===== src/rtl/dwc_upconv_wr_cmd_split.sv =====
// ---------------------------------------------------------------------------
// dwc_upconv_wr_cmd_split
//
// Sits directly behind the up-converter A-channel pre-calc register slice.
// Each accepted master AW/AR command is turned into one or two entries for
// the up-converter command FIFO, expressed in slave (DATA_WIDTH_OUT) beats.
// Unaligned WRAP bursts (wrap_tx_pre=1) are split into two INCR pieces at
// the wrap boundary; every other command yields a single entry.
//
// Ports
//   clk, rst                 single clock, synchronous active-high reset
//   MASTER_A*                command handshake and fields from pre-calc stage
//   *_pre                    pre-calculated split/length helpers
//   cmd_fifo_full            FIFO cannot accept a write this cycle
//   cmd_wr_en                FIFO write strobe
//   cmd_*                    FIFO entry fields (all zero while idle)
// ---------------------------------------------------------------------------
module dwc_upconv_wr_cmd_split #(
  parameter int DATA_WIDTH_OUT = 32,
  parameter int ADDR_WIDTH     = 32,
  parameter int ID_WIDTH       = 4,
  parameter int SIDE_WIDTH     = 22
) (
  input  logic                  clk,
  input  logic                  rst,
  // command from pre-calc stage
  input  logic                  MASTER_AVALID_in,
  output logic                  MASTER_AREADY_out,
  input  logic [ADDR_WIDTH-1:0] MASTER_AADDR_in,
  input  logic [7:0]            MASTER_ALEN_in,
  input  logic [2:0]            MASTER_ASIZE_in,
  input  logic [1:0]            MASTER_ABURST_in,
  input  logic [ID_WIDTH-1:0]   MASTER_AID_in,
  input  logic [SIDE_WIDTH-1:0] MASTER_ASIDE_in,
  // pre-calculated fields
  input  logic [7:0]            alen_wrap_pre,
  input  logic [7:0]            alen_sec_wrap_pre,
  input  logic [4:0]            to_boundary_master_pre,
  input  logic [9:0]            mask_wrap_addr_pre,
  input  logic [2:0]            sizeDiff_pre,
  input  logic [5:0]            len_offset_pre,
  input  logic                  wrap_tx_pre,
  input  logic                  fixed_flag_comb_pre,
  // command FIFO write side
  input  logic                  cmd_fifo_full,
  output logic                  cmd_wr_en,
  output logic [ADDR_WIDTH-1:0] cmd_addr,
  output logic [7:0]            cmd_len,
  output logic [2:0]            cmd_size,
  output logic [1:0]            cmd_burst,
  output logic [7:0]            cmd_mst_len,
  output logic [5:0]            cmd_offset,
  output logic                  cmd_fixed,
  output logic                  cmd_last_piece,
  output logic [ID_WIDTH-1:0]   cmd_id,
  output logic [SIDE_WIDTH-1:0] cmd_side
);

  localparam logic [2:0] SLV_SIZE    = 3'($clog2(DATA_WIDTH_OUT / 8));
  localparam logic [1:0] BURST_FIXED = 2'b00;
  localparam logic [1:0] BURST_INCR  = 2'b01;

  typedef enum logic [1:0] {
    IDLE   = 2'd0,
    ISSUE1 = 2'd1,
    ISSUE2 = 2'd2
  } state_t;

  state_t state, state_nxt;

  // holding registers for the accepted command
  logic [ADDR_WIDTH-1:0] h_addr;
  logic [7:0]            h_alen;
  logic [2:0]            h_asize;
  logic [1:0]            h_burst;
  logic [ID_WIDTH-1:0]   h_id;
  logic [SIDE_WIDTH-1:0] h_side;
  logic [7:0]            h_alen_wrap;
  logic [7:0]            h_alen_sec;
  logic [4:0]            h_to_boundary;
  logic [9:0]            h_mask;
  logic [2:0]            h_size_diff;
  logic [5:0]            h_offset;
  logic                  h_wrap_tx;
  logic                  h_fixed;

  logic accept;
  logic written;
  logic split;

  logic [8:0]            len_sum;
  logic [ADDR_WIDTH-1:0] mask_ext;
  logic [ADDR_WIDTH-1:0] piece2_addr;
  logic [7:0]            piece1_mst_len;
  logic [7:0]            piece2_mst_len;

  assign MASTER_AREADY_out = (state == IDLE);
  assign accept            = MASTER_AVALID_in & MASTER_AREADY_out;
  assign cmd_wr_en         = (state != IDLE) & ~cmd_fifo_full;
  assign written           = cmd_wr_en;
  // FIXED bursts never split, even if the wrap flag were set upstream
  assign split             = h_wrap_tx & ~h_fixed;

  // ---------------------------------------------------------------------
  // state register and command holding registers
  // ---------------------------------------------------------------------
  always_ff @(posedge clk) begin
    if (rst) begin
      state         <= IDLE;
      h_addr        <= '0;
      h_alen        <= '0;
      h_asize       <= '0;
      h_burst       <= '0;
      h_id          <= '0;
      h_side        <= '0;
      h_alen_wrap   <= '0;
      h_alen_sec    <= '0;
      h_to_boundary <= '0;
      h_mask        <= '0;
      h_size_diff   <= '0;
      h_offset      <= '0;
      h_wrap_tx     <= 1'b0;
      h_fixed       <= 1'b0;
    end else begin
      state <= state_nxt;
      if (accept) begin
        h_addr        <= MASTER_AADDR_in;
        h_alen        <= MASTER_ALEN_in;
        h_asize       <= MASTER_ASIZE_in;
        h_burst       <= MASTER_ABURST_in;
        h_id          <= MASTER_AID_in;
        h_side        <= MASTER_ASIDE_in;
        h_alen_wrap   <= alen_wrap_pre;
        h_alen_sec    <= alen_sec_wrap_pre;
        h_to_boundary <= to_boundary_master_pre;
        h_mask        <= mask_wrap_addr_pre;
        h_size_diff   <= sizeDiff_pre;
        h_offset      <= len_offset_pre;
        h_wrap_tx     <= wrap_tx_pre;
        h_fixed       <= fixed_flag_comb_pre;
      end
    end
  end

  // ---------------------------------------------------------------------
  // next-state logic
  // ---------------------------------------------------------------------
  always_comb begin
    state_nxt = state;
    case (state)
      IDLE:    if (accept)  state_nxt = ISSUE1;
      ISSUE1:  if (written) state_nxt = split ? ISSUE2 : IDLE;
      ISSUE2:  if (written) state_nxt = IDLE;
      default: state_nxt = IDLE;
    endcase
  end

  // ---------------------------------------------------------------------
  // per-piece field arithmetic
  // ---------------------------------------------------------------------
  always_comb begin
    len_sum        = {1'b0, h_alen} + {3'b000, h_offset};
    mask_ext       = '0;
    mask_ext[9:0]  = h_mask;
    // second piece restarts at the bottom of the wrap container
    piece2_addr    = h_addr & ~mask_ext;
    piece1_mst_len = {3'b000, h_to_boundary} - 8'd1;
    piece2_mst_len = h_alen - {3'b000, h_to_boundary};
  end

  // ---------------------------------------------------------------------
  // FIFO entry; forced to zero while idle so stale commands never leak
  // ---------------------------------------------------------------------
  always_comb begin
    cmd_addr       = '0;
    cmd_len        = '0;
    cmd_size       = '0;
    cmd_burst      = '0;
    cmd_mst_len    = '0;
    cmd_offset     = '0;
    cmd_fixed      = 1'b0;
    cmd_last_piece = 1'b0;
    cmd_id         = '0;
    cmd_side       = '0;
    if (state != IDLE) begin
      cmd_id   = h_id;
      cmd_side = h_side;
      if (h_fixed) begin
        cmd_addr       = h_addr;
        cmd_len        = h_alen;
        cmd_size       = h_asize;
        cmd_burst      = BURST_FIXED;
        cmd_mst_len    = h_alen;
        cmd_offset     = h_offset;
        cmd_fixed      = 1'b1;
        cmd_last_piece = 1'b1;
      end else if (split && state == ISSUE1) begin
        cmd_addr       = h_addr;
        cmd_len        = h_alen_wrap;
        cmd_size       = SLV_SIZE;
        cmd_burst      = BURST_INCR;
        cmd_mst_len    = piece1_mst_len;
        cmd_offset     = h_offset;
        cmd_last_piece = 1'b0;
      end else if (state == ISSUE2) begin
        cmd_addr       = piece2_addr;
        cmd_len        = h_alen_sec;
        cmd_size       = SLV_SIZE;
        cmd_burst      = BURST_INCR;
        cmd_mst_len    = piece2_mst_len;
        cmd_offset     = '0;
        cmd_last_piece = 1'b1;
      end else begin
        cmd_addr       = h_addr;
        cmd_len        = 8'(len_sum >> h_size_diff);
        cmd_size       = SLV_SIZE;
        cmd_burst      = h_burst;
        cmd_mst_len    = h_alen;
        cmd_offset     = h_offset;
        cmd_last_piece = 1'b1;
      end
    end
  end

endmodule


===== config.mk =====
export PLATFORM = asap7
export DESIGN_NAME = dwc_upconv_wr_cmd_split
export DESIGN_NICKNAME = d
export VERILOG_FILES = /design/src/rtl/dwc_upconv_wr_cmd_split.sv
export SDC_FILE = /design/constraint.sdc
export NUM_CORES = 1
export LEC_CHECK = 0
export BUFFER_PORTS_ARGS = -buffer_cell BUFx2_ASAP7_75t_R
export CAP_MARGIN = 20
export CORE_ASPECT_RATIO = 2
export CORE_UTILIZATION = 58
export CORNER = TC
export CTS_CLUSTER_DIAMETER = 50
export DETAILED_ROUTE_END_ITERATION = 8
export HOLD_SLACK_MARGIN = 12.0
export PLACE_DENSITY_LB_ADDON = 0.08
export REMOVE_ABC_BUFFERS = 1
export SKIP_LAST_GASP = 1
export SLEW_MARGIN = 20
export SYNTH_ARGS = -nofsm -noshare
export SYNTH_HDL_FRONTEND = slang
export SYNTH_SLANG_ARGS = --single-unit

===== constraint.sdc =====
# times in ps, capacitances in fF
create_clock -name clk -period 555 [get_ports clk]
set_clock_uncertainty 10 [all_clocks]
set_input_delay 27.75 -clock clk [delete_from_list [all_inputs] [get_ports clk]]
set_output_delay 27.75 -clock clk [all_outputs]
set_load 10 [all_outputs]

===== asap7_excerpts/config.mk =====
# From asap7/config.mk (excerpt)
# A value set with ?= is a default, which the design's own settings replace.
export DONT_USE_CELLS          = *x1p*_ASAP7* *xp*_ASAP7*
export DONT_USE_CELLS          += SDF* ICG*
export IO_PLACER_H             ?= M4
export IO_PLACER_V             ?= M5
export PLACE_DENSITY ?= 0.60
export MIN_ROUTING_LAYER       ?= M2
export MIN_CLK_ROUTING_LAYER   ?= M4
export MAX_ROUTING_LAYER       ?= M7

===== asap7_excerpts/tech.lef =====
# From asap7/lef/asap7_tech_1x_201209.lef (excerpt)
LAYER M2
  TYPE ROUTING ;
  DIRECTION HORIZONTAL ;
  WIDTH 0.018 ;
  PITCH 0.045 0.036 ;
END M2
LAYER M3
  TYPE ROUTING ;
  DIRECTION VERTICAL ;
  PITCH 0.036 ;
  WIDTH 0.018 ;
END M3
LAYER M4
  TYPE ROUTING ;
  DIRECTION HORIZONTAL ;
  PITCH 0.048 ;
  WIDTH 0.024 ;
END M4
LAYER M5
  TYPE ROUTING ;
  DIRECTION VERTICAL ;
  PITCH 0.048 ;
  WIDTH 0.024 ;
END M5
LAYER M6
  TYPE ROUTING ;
  DIRECTION HORIZONTAL ;
  PITCH 0.064 ;
  WIDTH 0.032 ;
END M6
LAYER M7
  TYPE ROUTING ;
  DIRECTION VERTICAL ;
  PITCH 0.064 ;
  WIDTH 0.032 ;
  TYPE ROUTING ;
  DIRECTION VERTICAL ;
END M7
# From asap7/lef/asap7sc7p5t_28_R_1x_220121a.lef (excerpt)
SITE asap7sc7p5t
  CLASS CORE ;
  SIZE 0.054 BY 0.270 ;
END asap7sc7p5t

===== asap7_excerpts/setRC.tcl =====
# From asap7/setRC.tcl (excerpt)
# kohm/um and fF/um, for estimates until the routed wires are extracted.
set_layer_rc -layer M2 -resistance 4.62311E-02 -capacitance 1.84542E-01
set_layer_rc -layer M3 -resistance 3.63251E-02 -capacitance 1.53955E-01
set_layer_rc -layer M4 -resistance 2.03083E-02 -capacitance 1.89434E-01
set_layer_rc -layer M5 -resistance 1.93005E-02 -capacitance 1.71593E-01
set_layer_rc -layer M6 -resistance 1.18619E-02 -capacitance 1.76146E-01
set_layer_rc -layer M7 -resistance 1.25311E-02 -capacitance 1.47030E-01
set_wire_rc -signal -resistance 3.23151E-02 -capacitance 1.73323E-01
set_wire_rc -clock -resistance 5.13971E-02 -capacitance 1.44549E-01

===== asap7_excerpts/cells.lib =====
/* An excerpt, not the whole library; the values are those that the flow read. Cells: for some kinds
   of gate, the type with the most total area after synthesis (run 1). It also covers part of the
   worst setup path after synthesis (run 1). Delay tables are given for some arcs of that path, cut
   to the rows and columns near its slews and loads. Where several tables fit an arc's edges, the
   slowest sets its delay; tables that set no delay on this path are left out. The other tables are
   samples, cut to their first index points. All files have the units and conditions of the first.
   Other cells, attributes and tables are omitted. */
/* asap7/lib/NLDM/asap7sc7p5t_AO_RVT_TT_nldm_211120.lib.gz */
library (asap7sc7p5t_AO_RVT_TT_nldm_211120) {
  delay_model : table_lookup;
  capacitive_load_unit (1,ff);
  leakage_power_unit : "1pW";
  time_unit : "1ps";
  voltage_unit : "1V";
  nom_temperature : 25;
  nom_voltage : 0.7;
  operating_conditions (PVT_0P7V_25C) {
    process : 1;
    temperature : 25;
    voltage : 0.7;
  }
  lu_table_template (delay_template_7x7_x1) {
    variable_1 : input_net_transition;
    variable_2 : total_output_net_capacitance;
  }
  cell (AO21x1_ASAP7_75t_R) {
    area : 0.08748;
    leakage_power () {
      value : 121.333;
    }
    pin (Y) {
      direction : output;
      function : "(A1 * A2) + (B)";
    }
    pin (A1) {
      direction : input;
      capacitance : 0.556025;
      rise_capacitance : 0.556025;
      fall_capacitance : 0.547479;
    }
    pin (A2) {
      direction : input;
      capacitance : 0.57002;
      rise_capacitance : 0.57002;
      fall_capacitance : 0.56961;
    }
    pin (B) {
      direction : input;
      capacitance : 0.570737;
      rise_capacitance : 0.56451;
      fall_capacitance : 0.570737;
    }
  }
  cell (AO32x1_ASAP7_75t_R) {
    area : 0.11664;
    pin (Y) {
      direction : output;
      function : "(A1 * A2 * A3) + (B1 * B2)";
      timing () {
        related_pin : "A2";
        timing_sense : positive_unate;
        timing_type : combinational;
        when : "(A1 * A3 * B1 * !B2)";
        cell_fall (delay_template_7x7_x1) {
          index_1 ("10, 20");
          index_2 ("2.88, 5.76, 11.52, 23.04");
          values ( \
            "38.382, 48.4406, 67.4479, 104.912", \
            "40.9667, 51.0312, 70.0348, 107.504" \
          );
        }
      }
    }
    pin (A1) {
      direction : input;
      capacitance : 0.502399;
      rise_capacitance : 0.498511;
      fall_capacitance : 0.502399;
    }
    pin (A2) {
      direction : input;
      capacitance : 0.416872;
      rise_capacitance : 0.416872;
      fall_capacitance : 0.413182;
    }
    pin (A3) {
      direction : input;
      capacitance : 0.465327;
      rise_capacitance : 0.465327;
      fall_capacitance : 0.461051;
    }
    pin (B1) {
      direction : input;
      capacitance : 0.443051;
      rise_capacitance : 0.443051;
      fall_capacitance : 0.443037;
    }
    pin (B2) {
      direction : input;
      capacitance : 0.401133;
      rise_capacitance : 0.401133;
      fall_capacitance : 0.395474;
    }
  }
}
/* asap7/lib/NLDM/asap7sc7p5t_INVBUF_RVT_TT_nldm_220122.lib.gz */
library (asap7sc7p5t_INVBUF_RVT_TT_nldm_211120) {
  lu_table_template (delay_template_7x7_x1) {
    variable_1 : input_net_transition;
    variable_2 : total_output_net_capacitance;
  }
  cell (INVx1_ASAP7_75t_R) {
    area : 0.04374;
    pin (Y) {
      direction : output;
      function : "!A";
      timing () {
        related_pin : "A";
        timing_sense : negative_unate;
        timing_type : combinational;
        cell_fall (delay_template_7x7_x1) {
          index_1 ("20, 40, 80");
          index_2 ("2.88, 5.76, 11.52");
          values ( \
            "18.4017, 27.697, 46.399", \
            "24.5832, 35.049, 53.655", \
            "33.1966, 47.1425, 68.0362" \
          );
        }
      }
    }
    pin (A) {
      direction : input;
      capacitance : 0.619928;
      rise_capacitance : 0.619928;
      fall_capacitance : 0.619647;
    }
  }
}
/* asap7/lib/NLDM/asap7sc7p5t_OA_RVT_TT_nldm_211120.lib.gz */
library (asap7sc7p5t_OA_RVT_TT_nldm_211120) {
  cell (OA211x2_ASAP7_75t_R) {
    area : 0.11664;
    leakage_power () {
      value : 158.446;
    }
    pin (Y) {
      direction : output;
      function : "(A1 * B * C) + (A2 * B * C)";
    }
    pin (A1) {
      direction : input;
      capacitance : 0.488092;
      rise_capacitance : 0.483123;
      fall_capacitance : 0.488092;
    }
    pin (A2) {
      direction : input;
      capacitance : 0.516908;
      rise_capacitance : 0.516651;
      fall_capacitance : 0.516908;
    }
    pin (B) {
      direction : input;
      capacitance : 0.393812;
      rise_capacitance : 0.393812;
      fall_capacitance : 0.387549;
    }
    pin (C) {
      direction : input;
      capacitance : 0.404454;
      rise_capacitance : 0.404454;
      fall_capacitance : 0.395856;
    }
  }
}
/* asap7/lib/NLDM/asap7sc7p5t_SEQ_RVT_TT_nldm_220123.lib */
library (asap7sc7p5t_SEQ_RVT_TT_nldm_220123) {
  lu_table_template (delay_template_7x7) {
    variable_1 : input_net_transition;
    variable_2 : total_output_net_capacitance;
  }
  power_lut_template (passive_power_template_7x1) {
    variable_1 : input_transition_time;
  }
  cell (DFFHQNx1_ASAP7_75t_R) {
    area : 0.2916;
    leakage_power () {
      value : 229.737;
    }
    pin (QN) {
      direction : output;
      function : "IQN";
      timing () {
        related_pin : "CLK";
        timing_sense : non_unate;
        timing_type : rising_edge;
        cell_rise (delay_template_7x7) {
          index_1 ("5, 10, 20");
          index_2 ("2.88, 5.76");
          values ( \
            "59.6949, 73.0025", \
            "61.4278, 74.7336", \
            "64.6866, 77.9935" \
          );
        }
      }
    }
    pin (CLK) {
      direction : input;
      capacitance : 0.474736;
      rise_capacitance : 0.474467;
      fall_capacitance : 0.474736;
      internal_power () {
        when : "(!D * !QN)";
        fall_power (passive_power_template_7x1) {
          index_1 ("5, 10");
          values ( \
            "0.573837, 0.570405" \
          );
        }
      }
    }
    pin (D) {
      direction : input;
      capacitance : 0.558822;
      rise_capacitance : 0.558822;
      fall_capacitance : 0.555706;
    }
    ff (IQN,IQNN) {
      clocked_on : "CLK";
      next_state : "!D";
    }
  }
}
/* asap7/lib/NLDM/asap7sc7p5t_SIMPLE_RVT_TT_nldm_211120.lib.gz */
library (asap7sc7p5t_SIMPLE_RVT_TT_nldm_211120) {
  lu_table_template (delay_template_7x7_x1) {
    variable_1 : input_net_transition;
    variable_2 : total_output_net_capacitance;
  }
  cell (MAJx2_ASAP7_75t_R) {
    area : 0.13122;
    pin (Y) {
      direction : output;
      function : "(A * B) + (A * C) + (B * C)";
      timing () {
        related_pin : "C";
        timing_sense : positive_unate;
        timing_type : combinational;
        when : "(A * !B)";
        cell_rise (delay_template_7x7_x1) {
          index_1 ("10, 20, 40, 80");
          index_2 ("1.44, 2.88");
          values ( \
            "24.3646, 28.1007", \
            "26.8897, 30.6036", \
            "31.1481, 34.9184", \
            "37.4861, 41.3613" \
          );
        }
      }
    }
    pin (A) {
      direction : input;
      capacitance : 0.597618;
      rise_capacitance : 0.597254;
      fall_capacitance : 0.597618;
    }
    pin (B) {
      direction : input;
      capacitance : 1.12771;
      rise_capacitance : 1.11877;
      fall_capacitance : 1.12771;
    }
    pin (C) {
      direction : input;
      capacitance : 0.95901;
      rise_capacitance : 0.95901;
      fall_capacitance : 0.958178;
    }
  }
  cell (NAND2x1_ASAP7_75t_R) {
    area : 0.08748;
    leakage_power () {
      value : 91.2355;
    }
    pin (Y) {
      direction : output;
      function : "(!A) + (!B)";
    }
    pin (A) {
      direction : input;
      capacitance : 0.990183;
      rise_capacitance : 0.990183;
      fall_capacitance : 0.953971;
    }
    pin (B) {
      direction : input;
      capacitance : 0.990331;
      rise_capacitance : 0.988843;
      fall_capacitance : 0.990331;
    }
  }
  cell (NOR2x1_ASAP7_75t_R) {
    area : 0.08748;
    leakage_power () {
      value : 82.0628;
    }
    pin (Y) {
      direction : output;
      function : "(!A * !B)";
    }
    pin (A) {
      direction : input;
      capacitance : 1.00136;
      rise_capacitance : 0.963743;
      fall_capacitance : 1.00136;
    }
    pin (B) {
      direction : input;
      capacitance : 1.01718;
      rise_capacitance : 1.01718;
      fall_capacitance : 1.01471;
    }
  }
  cell (OR4x1_ASAP7_75t_R) {
    area : 0.10206;
    pin (Y) {
      direction : output;
      function : "(A) + (B) + (C) + (D)";
      timing () {
        related_pin : "C";
        timing_sense : positive_unate;
        timing_type : combinational;
        cell_fall (delay_template_7x7_x1) {
          index_1 ("10, 20");
          index_2 ("0.72, 1.44, 2.88");
          values ( \
            "37.0221, 41.0928, 47.6996", \
            "39.0437, 43.1296, 49.7185" \
          );
        }
      }
    }
    pin (A) {
      direction : input;
      capacitance : 0.596175;
      rise_capacitance : 0.596175;
      fall_capacitance : 0.592498;
    }
    pin (B) {
      direction : input;
      capacitance : 0.551855;
      rise_capacitance : 0.541074;
      fall_capacitance : 0.551855;
    }
    pin (C) {
      direction : input;
      capacitance : 0.547777;
      rise_capacitance : 0.537029;
      fall_capacitance : 0.547777;
    }
    pin (D) {
      direction : input;
      capacitance : 0.567232;
      rise_capacitance : 0.554792;
      fall_capacitance : 0.567232;
    }
  }
}

---- Yosys cells after proc, flatten, opt, wreduce, memory -nomap -nowiden ----
Cells that the tools add are included.
storage, ports and cells
  bits in registers ....................... 115
  word-level logic and storage cells ...... 69
cells by class
  shift-type cells ........................ 1
  muxes and demuxes ....................... 34
  equal/unequal tests ..................... 5
  reductions and logical operators ........ 4
  bitwise operators ....................... 7
  add/sub/neg operators ................... 3
operators by type and width
  cell                                                  number
  two-way mux 32 bit                                    4
  two-way mux 8 bit                                     8
  AND 32 bit                                            1
  NOT 10 -> 32 bit                                      1
  two-way mux 6 bit                                     4
  two-way mux 22 bit                                    1
  two-way mux 2 bit                                     8
  adder 8 x 6 -> 9 bit                                  1
  right shift 9 x 3 -> 8 bit                            1
  subtractor 8 x 5 -> 8 bit                             1
  two-way mux 3 bit                                     2
  one-hot mux 2 bit (3 select lines)                    1
  subtractor 5 x 1 -> 6 bit (second input constant)     1
  two-way mux 1 bit                                     5
  two-way mux 4 bit                                     1
  != test 2 bit (second input constant)                 2
  AND 1 bit                                             3
  AND reduction 3 bit                                   1
  equality test 2 x 1 -> 1 bit (second input constant)  1
  equality test 2 bit (second input constant)           1
  zero test 2 bit                                       1
  != test 2 x 1 -> 1 bit (second input constant)        1
  NOT 1 bit                                             2
  nonzero test 2 bit                                    1
  logical AND 1 bit                                     1

---- Longest topological paths before layout ----
Gate-level depths: netlist (run 1).
  word-level depth ........................ 6
  gate-level depth with buffers ........... 11

---- Worst setup path after synthesis (run 1) ----
Ideal clock, no wire load.
  path kind ............................... register -> output
  from .................................... register h_alen[1]
  to ...................................... output port cmd_len[0]
  stages on the path, launching flop included .. 10
  path slack .............................. 139.4 ps
  data arrival time ....................... 377.8 ps
  required time ........................... 517.2 ps
  path buffers ............................ 0
  cells stage by stage .................... DFFHQNx1 INVx1 FAx1 MAJx2 MAJx2 AO21x1 XNOR2x2 OA21x2 OR4x1 AO32x1
between the ends
  word-level cells in the longest chain between the ends .. 6
ends and longest elaborated chain
  what                        RTL line  source
  start: declaration          73        logic [7:0] h_alen;
  start signal: assignment    128       h_alen <= MASTER_ALEN_in;
  adder 8 x 6 -> 9 bit        162       len_sum = {1'b0, h_alen} + {3'b000, h_offset};
  right shift 9 x 3 -> 8 bit  215       cmd_len = 8'(len_sum >> h_size_diff);
  two-way mux 8 bit           205       end else if (state == ISSUE2) begin
  two-way mux 8 bit           197       end else if (split && state == ISSUE1) begin
  two-way mux 8 bit           188       if (h_fixed) begin
  two-way mux 8 bit           185       if (state != IDLE) begin
  end: declaration            48        output logic [7:0] cmd_len,
No other way between the ends.

---- Worst setup path in the final report (run 1) ----
  from .................................... register h_alen[1]
  to ...................................... output port cmd_len[2]
The elaborated chain is that of the path after synthesis.

---- Use of the excerpt's cells after synthesis (run 1) ----
instances and area
  cell type                      number  area of all instances (µm²)
  DFFHQNx1                       115     33.534
  OA211x2                        137     15.980
  NAND2x1                        93      8.136
  NOR2x1                         65      5.686
  AO21x1                         58      5.074
  INVx1                          46      2.012
  OR4x1                          6       0.612
  AO32x1                         5       0.583
  MAJx2                          3       0.394
  types not in the excerpt (24)  198     20.485
  all cells                      726     92.496

---- Cell delays on the worst setup path before layout (run 1) ----
Ideal clock, no wire load.
start of the path
  path kind ............................... register -> output
  clock arrival at the launching flip-flop .. 0.0 ps
arcs
  cell type  arc      transitions  slew at the input (ps)  fanout  load capacitance (fF)  arc delay (ps)
  DFFHQNx1   CLK->QN  rise->rise   0.0                     7       4.10                   63.6
  INVx1      A->Y     rise->fall   47.1                    4       4.60                   32.7
  FAx1       A->CON   fall->rise   39.6                    2       1.90                   38.6
  MAJx2      C->Y     rise->rise   55.4                    1       0.96                   32.3
  MAJx2      C->Y     rise->rise   11.2                    2       1.52                   24.9
  AO21x1     A1->Y    rise->rise   13.9                    1       0.94                   19.8
  XNOR2x2    B->Y     rise->fall   12.9                    6       3.24                   40.7
  OA21x2     A2->Y    fall->fall   18.1                    2       1.12                   26.9
  OR4x1      C->Y     fall->fall   10.5                    1       0.41                   35.4
  AO32x1     A2->Y    fall->fall   11.9                    1       10.00                  62.9
end of the path
  data arrival time ....................... 377.8 ps
  required time ........................... 517.2 ps
  path slack .............................. 139.4 ps

==> results of run 1 <==
state kept, by name, summed over array words and instances (netlist names):
signal and cells:
h_addr 32, h_alen 8, h_alen_sec 8, h_alen_wrap 8, h_asize 3, h_burst 2, h_fixed 1, h_id 4
h_mask 10, h_offset 6, h_side 22, h_size_diff 3, h_to_boundary 5, h_wrap_tx 1, state 2
cell families (layout without fill, tap and decap cells):
family,count (synthesis),after routing,synth area share
flip-flops,115,115,0.363
AND/OR/NAND/NOR,219,219,0.209
XOR/XNOR,17,17,0.0295
AO/OA/AOI/OAI,256,256,0.312
adder cells (fa/ha/maj),6,6,0.0109
buffers and inverters,113,637,0.0763
placed cells by master (no fill, tap or decap), types with 5 or more instances in the layout:
| master | Yosys | final |
|---|---|---|
| XNOR2x2 | 12 | 12 |
| AND2x2 | 21 | 21 |
| OR3x1 | 7 | 7 |
| OA211x2 | 137 | 137 |
| INVx3 | 0 | 5 |
| AO22x1 | 5 | 5 |
| INVx1 | 46 | 44 |
| AO32x1 | 5 | 5 |
| NAND2x1 | 93 | 93 |
| BUFx24 | 0 | 5 |
| OR4x1 | 6 | 6 |
| DFFHQNx1 | 115 | 115 |
| AND3x1 | 19 | 19 |
| XOR2x2 | 5 | 5 |
| AO221x1 | 7 | 7 |
| OAI21x1 | 6 | 6 |
| OA21x2 | 17 | 17 |
| AO21x1 | 58 | 58 |
| BUFx2 | 64 | 554 |
| OAI22x1 | 5 | 5 |
| NOR2x1 | 65 | 65 |
| BUFx10 | 0 | 17 |
power groups by stage:
stage | logic (mW) | clock network (mW) | registers [mW]
5_1_grt | 0.257 | 0.359 | 0.297
6_report | 0.251 | 0.354 | 0.297
2_1_floorplan | 0.166 | 0 | 0.299
4_1_cts | 0.220 | 0.349 | 0.295
3_3_place_gp | 0.189 | 0 | 0.301
3_5_place_dp | 0.191 | 0 | 0.301
synthesized netlist by cell type (3+ instances only):
| library cell | instances |
|---|---|
| OR4x1 | 6 |
| OR2x2 | 4 |
| OR3x1 | 7 |
| AOI21x1 | 4 |
| OA21x2 | 17 |
| OA211x2 | 137 |
| XOR2x2 | 5 |
| XNOR2x2 | 12 |
| AND3x1 | 19 |
| OAI21x1 | 6 |
| AO32x1 | 5 |
| NOR2x1 | 65 |
| NAND2x1 | 93 |
| DFFHQNx1 | 115 |
| AO221x1 | 7 |
| BUFx2 | 64 |
| AND2x2 | 21 |
| MAJx2 | 3 |
| AND4x1 | 4 |
| AOI22x1 | 4 |
| OA22x2 | 3 |
| FAx1 | 3 |
| AO21x1 | 58 |
| AO22x1 | 5 |
| INVx1 | 46 |
| OAI22x1 | 5 |
worst min path at each step:
stage,to,slack (ps),depth (start not counted)
2_1_floorplan,state[1],15,1
3_5_place_dp,state[1],36,2
3_3_place_gp,state[1],35,2
5_1_grt,h_addr[20],13,5
4_1_cts,h_alen_sec[1],-35,2
6_report,h_addr[11],16,5
worst max-delay path, stage by stage, from the launching register on:
cell,delay [ps]
DFFHQNx1,72
INVx1,37
FAx1,47
MAJx2,35
MAJx2,26
AO21x1,21
XNOR2x2,43
AO221x1,33
AO221x1,32
AO32x1,32
BUFx2,36
routing by layer:
metal  share of wire  vias to the layer above  track usage
M1                 -                     3586            -
M2              0.26                     5198        0.256
M3              0.55                     1039        0.350
M4              0.12                      219       0.0593
M5             0.069                        0       0.0784
M6                 0                        0            0
M7                 0                        -            0
final cells by class:
type	count	area, um^2
Multi-Input combinational cell	498	51.9
Timing Repair Buffer	559	41.0
Sequential cell	115	33.5
Fill cell	495	16.6
Clock buffer	26	6.07
Tap cell	130	3.79
Inverter	46	2.06
Clock inverter	6	0.496
metrics by stage:
stage	setup TNS, ps	util	std cells
2_1_floorplan	-113455	-	659
3_3_place_gp	0	0.688	1000
3_5_place_dp	0	0.688	1000
4_1_cts	0	0.827	1239
5_1_grt	0	0.893	1380
6_report	0	0.893	1380
==> impl_metrics.py, run 1 <==
metrics = {
    "setup_path": {
        "required_ps": 517,
        "critPathKind": "reg -> out",
        "cp_max_fo": 7,
        "critPathLaunch": "h_alen[1]",
        "ff2ff_setup_slack_ps": 109,
        "critical_path_arrival_ps": 501,
        "cp-endpoint": "cmd_len[2]",
        "reg2reg_from": "state[0]",
        "endpoint_kind": "output pin",
        "r2r-end": "h_id[0]",
        "reg2reg_depth": 7,
        "start_kind": "flip-flop",
    },
    "global_route": {
        "grt_max_degree": 113,
        "first_global_vias": 8690,
        "gr-total-overflow": 0,
        "grt_pass1_wl_um": 4250,
        "grtUsageTotal": 0.154,
    },
    "timing": {
        "setup_viol": 0,
        "max_slew_margin": 0.216,
        "tightest_slew_ps": 251,
        "final_hold_viol_count": 0,
        "finalCritPeriodShare": 0.970,
        "rsz0062_at_grt": "no",
        "timing.final.ws_setup_ps": 16.4,
        "drv_slew": 0,
        "holdWs_ps": 15.9,
        "fmax_ghz": 1.86,
        "min_period_ps": 539,
    },
    "cts": {
        "cts_htree_levels": 4,
        "clk_path_buf_depth": 2,
        "clkSinkCount": 115,
        "cts_resized": 0,
        "insertion_delay_ps": 85,
        "cts_tree": "done",
        "cts_setup_buffers": 0,
        "hold_buffers": 207,
        "root_buffer": "BUFx4",
        "clk_pin_slew_ps": 15,
        "cts_buffers": 17,
    },
    "final_layout": {
        "final_nets": 1357,
        "syn_to_final_growth_pct": 50.1,
        "drive_above_1_share": 0.638,
        "finalInstanceArea_um2": 139,
        "diodes": 0,
    },
    "synth": {
        "async_reset_ff_frac": 0,
        "seq_area_frac_synth": 0.363,
        "synthCells": 726,
        "yosys_warnings": 1,
        "synth.avg_cell_area_um2": 0.127,
        "syn_area_um2": 92.5,
        "synth_top_area_cell": "DFFHQNx1",
        "ys_top_cells_by_area": "DFFHQNx1 36%, OA211x2 17%, NAND2x1 8.8%, NOR2x1 6.1%, AO21x1 5.5%",
        "synth_top_area_share": 0.363,
        "synth_cell_types": 33,
        "synth-seq-cells": 115,
        "synth_top_flop_cell": "DFFHQNx1",
    },
    "die": {
        "dieHeight_um": 19.9,
        "io_pins": 206,
        "initial_core_util": 0.595,
        "die_w_um": 10.9,
        "die-area_um2": 217,
        "core_um2": 155,
        "rows": 65,
    },
    "power_and_ir_drop": {
        "p_leak_nw": 126,
        "swShare": 0.298,
        "clockPowerShare": 0.392,
        "switching_power_mw": 0.269,
        "p_seq_frac": 0.329,
        "power_density_nw_per_um2": 6500,
        "p_int_mw": 0.633,
        "p_comb_frac": 0.278,
        "finalPower_mw": 0.902,
        "vdd_drop_max_uv": 3080,
    },
    "run": {
        "maxCapViolCount": 0,
    },
    "placement": {
        "place_area_um2": 107,
        "hpwl_um": 1740,
        "place_congestion": 0.587,
        "io_buffers": 205,
        "dpl_worst_slack_ps": 111,
    },
    "drt": {
        "drcViolationCount": 0,
        "firstDrtPassIters": 4,
        "dr_wl_m4_um": 409,
        "m2_length_um": 865,
        "final_antenna_net_count": 0,
        "wire_per_inst_um": 2.46,
        "avgViaCountPerCell": 7.28,
        "drtIter0Drc": 296,
        "wl_um": 3390,
        "m3WireLength_um": 1880,
        "route.vias.total": 10000,
    },
    "hold_path": {
        "min-delay-start": "MASTER_AADDR_in[11]",
        "hp-class": "in -> reg",
    },
    "outcome": {
        "status": "finished, final reports clean",
    },
}
Note: power is estimated with default switching activity, not from simulation.
==> run 2: changes to the inputs <==
--- a/config.mk
+++ b/config.mk
@@ -5,6 +5,7 @@
 export SDC_FILE = /design/constraint.sdc
 export NUM_CORES = 1
 export LEC_CHECK = 0
+export ABC_AREA = 1
 export BUFFER_PORTS_ARGS = -buffer_cell BUFx2_ASAP7_75t_R
 export CAP_MARGIN = 20
 export CORE_ASPECT_RATIO = 2
@@ -12,8 +13,9 @@
 export CORNER = TC
 export CTS_CLUSTER_DIAMETER = 50
 export DETAILED_ROUTE_END_ITERATION = 8
+export GPL_TIMING_DRIVEN = 0
 export HOLD_SLACK_MARGIN = 12.0
-export PLACE_DENSITY_LB_ADDON = 0.08
+export PLACE_DENSITY = 0.92
 export REMOVE_ABC_BUFFERS = 1
 export SKIP_LAST_GASP = 1
 export SLEW_MARGIN = 20
==> run 2 against run 1 <==
The flow now finishes with violations (setup timing). Sequential share of layout area decreased by 2.0 points. Hold slack improved by 7.2 ps. First-iteration DRC count down 6.8%. Sequential power about the same. Synthesized cell count rose by 2.8%. Final area up 9.2%. Critical endpoint unchanged. Highest routed layer is now M7.
==> impl_metrics.py, run 2 <==
metrics = {
    "synth": {
        "synth_top_area_cell": "DFFHQNx1",
        "yosysMostFrequentCell": "OA21x2",
        "synth_cell_types": 36,
        "synth-seq-cells": 115,
        "synthCells": 746,
        "yosys_warnings": 1,
        "synth_top_area_share": 0.354,
        "syn_area_um2": 94.8,
        "synth_top_flop_cell": "DFFHQNx1",
        "ys_top_cells_by_area": "DFFHQNx1 35%, OA21x2 18%, AOI21x1 12%, NOR2x1 6.9%, OAI21x1 3.3%",
        "async_reset_ff_frac": 0,
        "synth.avg_cell_area_um2": 0.127,
        "seq_area_frac_synth": 0.354,
        "synthTopCellsByCount": "169 x OA21x2, 115 x DFFHQNx1, 100 x AOI21x1",
    },
    "drt": {
        "drcViolationCount": 0,
        "m3WireLength_um": 2120,
        "route.vias.total": 11400,
        "wl_um": 4110,
        "drtIter0Drc": 276,
        "dr_wl_m4_um": 564,
        "wire_per_inst_um": 2.70,
        "m2_length_um": 1010,
        "final_antenna_net_count": 0,
        "firstDrtPassIters": 4,
        "avgViaCountPerCell": 7.46,
    },
    "final_layout": {
        "syn_to_final_growth_pct": 59.9,
        "drive_above_1_share": 0.664,
        "largestRegisters": "h_addr: 32 flops, h_side: 22 flops, h_mask: 10 flops",
        "fin_util": 0.949,
        "final_nets": 1497,
        "final_cell_mix": "661 x BUFx2, 169 x OA21x2, 115 x DFFHQNx1",
        "diodes": 0,
        "layout.cells.non_filler": 1522,
        "largest_reg_flops": 32,
        "final_common_cell": "BUFx2",
        "finalInstanceArea_um2": 152,
        "top_register": "h_addr",
    },
    "die": {
        "initial_core_util": 0.593,
        "dieHeight_um": 20.1,
        "die-area_um2": 222,
        "die_w_um": 11.0,
        "io_pins": 206,
        "rows": 66,
        "core_um2": 160,
    },
    "setup_path": {
        "critPathKind": "reg -> out",
        "slowest_delay_ps": 87,
        "reg2reg_from": "state[0]",
        "cp_slowest_cell": "DFFHQNx1",
        "cp_num_cells": 13,
        "start_kind": "flip-flop",
        "critical_path_arrival_ps": 534,
        "critical_path_buf_inv_count": 3,
        "critPathLaunch": "h_alen[1]",
        "required_ps": 517,
        "r2r-end": "h_addr[27]",
        "reg2reg_depth": 9,
        "cp-endpoint": "cmd_len[2]",
        "endpoint_kind": "output pin",
        "path_delay_family": "compound AO/OA/AOI/OAI gates",
        "crit_path_cell_trace": "INVx2, FAx1, INVx1, NAND3x1, NAND2x1, AOI21x1, OAI21x1, NAND2x1, AOI21x1, OAI21x1, AOI21x1, OAI21x1, BUFx2",
        "ff2ff_setup_slack_ps": 88,
        "cp_max_fo": 7,
    },
    "cts": {
        "clkSinkCount": 115,
        "cts_buffers": 17,
        "cts_htree_levels": 4,
        "insertion_delay_ps": 86,
        "root_buffer": "BUFx4",
        "clk_pin_slew_ps": 17,
        "clk_path_buf_depth": 2,
        "cts_tree": "done",
    },
    "global_route": {
        "gr-total-overflow": 0,
        "grt_pass1_wl_um": 4290,
        "grt_max_degree": 53,
        "first_global_vias": 8487,
        "grtUsageTotal": 0.153,
    },
    "timing": {
        "max_slew_margin": 0.630,
        "timing.final.ws_setup_ps": -16.5,
        "holdWs_ps": 23.0,
        "final_hold_viol_count": 0,
        "setup_viol": 5,
        "finalSetupTns_ps": -56.0,
        "finalCritPeriodShare": 1.03,
        "min_period_ps": 571,
        "tightest_slew_ps": 118,
        "drv_slew": 0,
        "fmax_ghz": 1.75,
    },
    "placement": {
        "hpwl_um": 1680,
        "dpl_worst_slack_ps": 63.1,
        "place_area_um2": 112,
        "dp.cells": 1033,
        "place_congestion": 0.575,
        "io_buffers": 205,
    },
    "power_and_ir_drop": {
        "p_leak_nw": 142,
        "power_density_nw_per_um2": 5940,
        "finalPower_mw": 0.900,
        "vdd_drop_max_uv": 2900,
    },
    "outcome": {
        "status": "finished with violations",
        "violations": "setup timing",
    },
    "hold_path": {
        "hp-class": "in -> reg",
    },
    "run": {
        "maxCapViolCount": 0,
    },
}
[run 2: routing by layer]
metal	part of all wire	up-vias	global-route usage
M4	0.14	388	0.0459
M1	-	3777	-
M2	0.25	5704	0.263
M7	0.0019	-	0
M5	0.096	12	0.0851
M3	0.52	1476	0.344
M6	0.0024	4	0
[run 2: what timing repair did]
action	CTS	global route
setup endpoints to repair	2	0
setup buffers	0	0
hold endpoints to repair	115	115
hold buffers	216	241
resized for setup	2	0
[run 2: worst min-delay path by stage]
stage	endpoint	slack, ps	startpoint	cells past startpoint
after global routing	h_addr[28]	21	MASTER_AADDR_in[28]	6
final	h_addr[29]	23	rst	5
after floorplan	h_addr[10]	27	rst	2
after CTS	h_to_boundary[4]	-45	to_boundary_master_pre[4]	2
after global placement	h_id[3]	45	MASTER_AID_in[3]	2
after detailed placement	h_addr[29]	45	MASTER_AADDR_in[29]	2
[run 2: cell families (layout without fill, tap and decap cells)]
logic type	after synthesis	after routing	synth area share
and+or+nand+nor	142	142	0.137
adders and majority gates	3	3	0.00646
DFF	115	115	0.354
buffers and inverters	130	774	0.0872
AOI/OAI and AO/OA	343	343	0.393
xor gates and xnor gates	13	13	0.0222
[run 2: worst min-delay path, cell delays in order]
cell and delay, ps:
BUFx2 14, BUFx4 40, AOI21x1 14, OA21x2 18, BUFx2 17
[run 2: layout make-up]
class | instances | area (um^2)
flip-flops and latches | 115 | 33.5
multi-input cells | 501 | 53.0
fillers | 290 | 8.18
inverters | 68 | 3.11
clock buffers | 22 | 4.68
well taps | 132 | 3.85
clock inverters | 10 | 1.40
repair buffers | 674 | 52.0
[run 2: where the power goes]
group	internal (mW)	switching, mW
sequential	0.272	0.0260
combinational	0.137	0.150
clock	0.186	0.129
total	0.595	0.305
==> run 3: changes to the inputs <==
--- a/config.mk
+++ b/config.mk
@@ -15,7 +15,7 @@
 export DETAILED_ROUTE_END_ITERATION = 8
 export GPL_TIMING_DRIVEN = 0
 export HOLD_SLACK_MARGIN = 12.0
-export PLACE_DENSITY = 0.92
+export PLACE_DENSITY = 0.86
 export REMOVE_ABC_BUFFERS = 1
 export SKIP_LAST_GASP = 1
 export SLEW_MARGIN = 20
==> run 3 against run 2 <==
The flow now finishes without violations. Count of clock-buffer cells in the layout increased by 2. Core utilization decreased by 0.16 points. Via count decreased by 2.0%. Routed wire length decreased by 0.29%. Die area unchanged. Critical path type unchanged.
==> impl_metrics.py, run 3 (synthesis results as in run 2) <==
metrics = {
    "outcome": {
        "status": "finished, final reports clean",
    },
    "placement": {
        "place_congestion": 0.564,
        "place_area_um2": 112,
        "hpwl_um": 1720,
        "io_buffers": 205,
        "dpl_worst_slack_ps": 60.6,
    },
    "drt": {
        "wl_um": 4100,
        "wire_per_inst_um": 2.70,
        "drcViolationCount": 0,
        "drtIter0Drc": 238,
        "final_antenna_net_count": 0,
        "firstDrtPassIters": 4,
        "route.vias.total": 11100,
        "avgViaCountPerCell": 7.33,
    },
    "final_layout": {
        "largestRegisters": "h_addr: 32 flops, h_side: 22 flops, h_mask: 10 flops",
        "fillers": 313,
        "syn_to_final_growth_pct": 59.7,
        "diodes": 0,
        "finalInstanceArea_um2": 151,
        "drive_above_1_share": 0.663,
        "top_register": "h_addr",
        "final_common_cell": "BUFx2",
        "final_cell_mix": "659 x BUFx2, 169 x OA21x2, 115 x DFFHQNx1",
        "final_nets": 1494,
        "largest_reg_flops": 32,
    },
    "power_and_ir_drop": {
        "power_density_nw_per_um2": 6020,
        "finalPower_mw": 0.911,
        "switching_power_mw": 0.299,
        "clockPowerShare": 0.359,
        "vdd_drop_max_uv": 2650,
        "p_comb_frac": 0.314,
        "swShare": 0.328,
        "p_int_mw": 0.612,
        "p_leak_nw": 142,
        "p_seq_frac": 0.327,
    },
    "timing": {
        "tightest_slew_ps": 110,
        "setup_viol": 0,
        "min_period_ps": 551,
        "finalSetupTns_ps": 0,
        "drv_slew": 0,
        "final_hold_viol_count": 0,
        "timing.final.ws_setup_ps": 4.34,
        "fmax_ghz": 1.82,
        "finalCritPeriodShare": 0.992,
        "max_slew_margin": 0.657,
    },
    "setup_path": {
        "cpMostUsedCell": "AOI21x1",
        "r2r-end": "h_side[7]",
        "critPathLaunch": "h_alen[1]",
        "ff2ff_setup_slack_ps": 109,
        "reg2reg_depth": 9,
        "cp_max_fo": 7,
        "crit_path_cell_trace": "INVx2, FAx1, INVx1, NAND3x1, NAND2x1, AOI21x1, OAI21x1, NAND2x1, AOI21x1, NOR2x1, OAI21x1, AOI21x1, BUFx2",
        "start_kind": "flip-flop",
        "required_ps": 517,
        "cp_slowest_cell": "DFFHQNx1",
        "reg2reg_from": "state[0]",
        "endpoint_kind": "output pin",
        "critPathKind": "reg -> out",
        "critical_path_arrival_ps": 513,
        "slowest_delay_ps": 84,
    },
    "hold_path": {
        "hp-class": "in -> reg",
        "min-delay-start": "alen_wrap_pre[3]",
        "hold-path-endpoint": "h_alen_wrap[3]",
        "whs_path_depth": 5,
    },
    "cts": {
        "clk_path_buf_depth": 2,
        "root_buffer": "BUFx4",
        "clk_pin_slew_ps": 15,
        "cts_setup_buffers": 0,
        "clkSinkCount": 115,
        "cts_buffers": 17,
        "cts_htree_levels": 4,
        "cts_tree": "done",
        "insertion_delay_ps": 86,
    },
    "die": {
        "dieHeight_um": 20.1,
        "initial_core_util": 0.593,
        "core_um2": 160,
        "die_w_um": 11.0,
        "rows": 66,
        "io_pins": 206,
        "die-area_um2": 222,
    },
    "global_route": {
        "grt_max_degree": 55,
        "gr-total-overflow": 0,
        "grtUsageTotal": 0.154,
        "first_global_vias": 8683,
        "grt_pass1_wl_um": 4310,
    },
    "run": {
        "maxCapViolCount": 0,
    },
}
run 3: changes by cell type in the layout (fill, tap and decap cells not counted):
| cell | delta |
|---|---|
| INVx3 | +2 |
| CKINVDCx5p33 | -2 |
| INVx6 | -2 |
| BUFx12f | -1 |
| BUFx24 | +2 |
| BUFx2 | -2 |
run 3: power by group through the flow:
stage / combinational (mW) / sequential [mW] / clock [mW]
after floorplan: 0.160 / 0.299 / 0
after global placement: 0.205 / 0.301 / 0
after detailed placement: 0.205 / 0.301 / 0
after CTS: 0.236 / 0.295 / 0.315
after global routing: 0.291 / 0.298 / 0.328
final: 0.286 / 0.298 / 0.327
run 3: worst max-delay path by stage:
| stage | to | slack (ps) |
|---|---|---|
| 6_report | cmd_len[6] | 4 |
| 3_3_place_gp | h_addr[28] | -562 |
| 4_1_cts | cmd_mst_len[0] | -0.5 |
| 5_1_grt | cmd_len[6] | -7 |
| 3_5_place_dp | cmd_mst_len[1] | 61 |
| 2_1_floorplan | h_addr[0] | -360 |
run 3: metal layers:
layer	global-route usage	up-vias	routed length [um]
M2	0.247	5592	988
M7	0	-	0
M3	0.359	1379	2160
M6	0	0	0
M4	0.0493	390	513
M5	0.0854	0	436
M1	-	3770	-
run 3: critical path, delay by kind of cell, from the launching register on:
kind | cells | cell delay, ps
and+or+nand+nor | 4 | 100
AOI/OAI and AO/OA | 5 | 92
buffers and inverters | 3 | 106
DFF | 1 | 84
adders and majority gates | 1 | 41
run 3: through the flow:
step	util	hold slack, ps	cells
floorplan	-	26.7	684
global placement	0.678	45.1	1021
detailed placement	0.703	45.2	1033
CTS	0.838	-42.4	1281
global route	0.947	11.1	1519
finish	0.947	12.0	1519
run 3: cell type report:
class	instances	area, um^2	area share
inverters	68	3.11	0.0205
well taps	132	3.85	0.0254
multi-input cells	501	53.0	0.350
clock buffers	24	5.19	0.0343
clock inverters	8	0.671	0.00443
repair buffers	671	52.0	0.344
flip-flops and latches	115	33.5	0.222
run 3: timing repair:
item	in CTS	in global routing
hold endpoints to repair	115	113
endpoints found under the setup margin	1	2
hold buffers	216	238
gates resized for setup	1	1
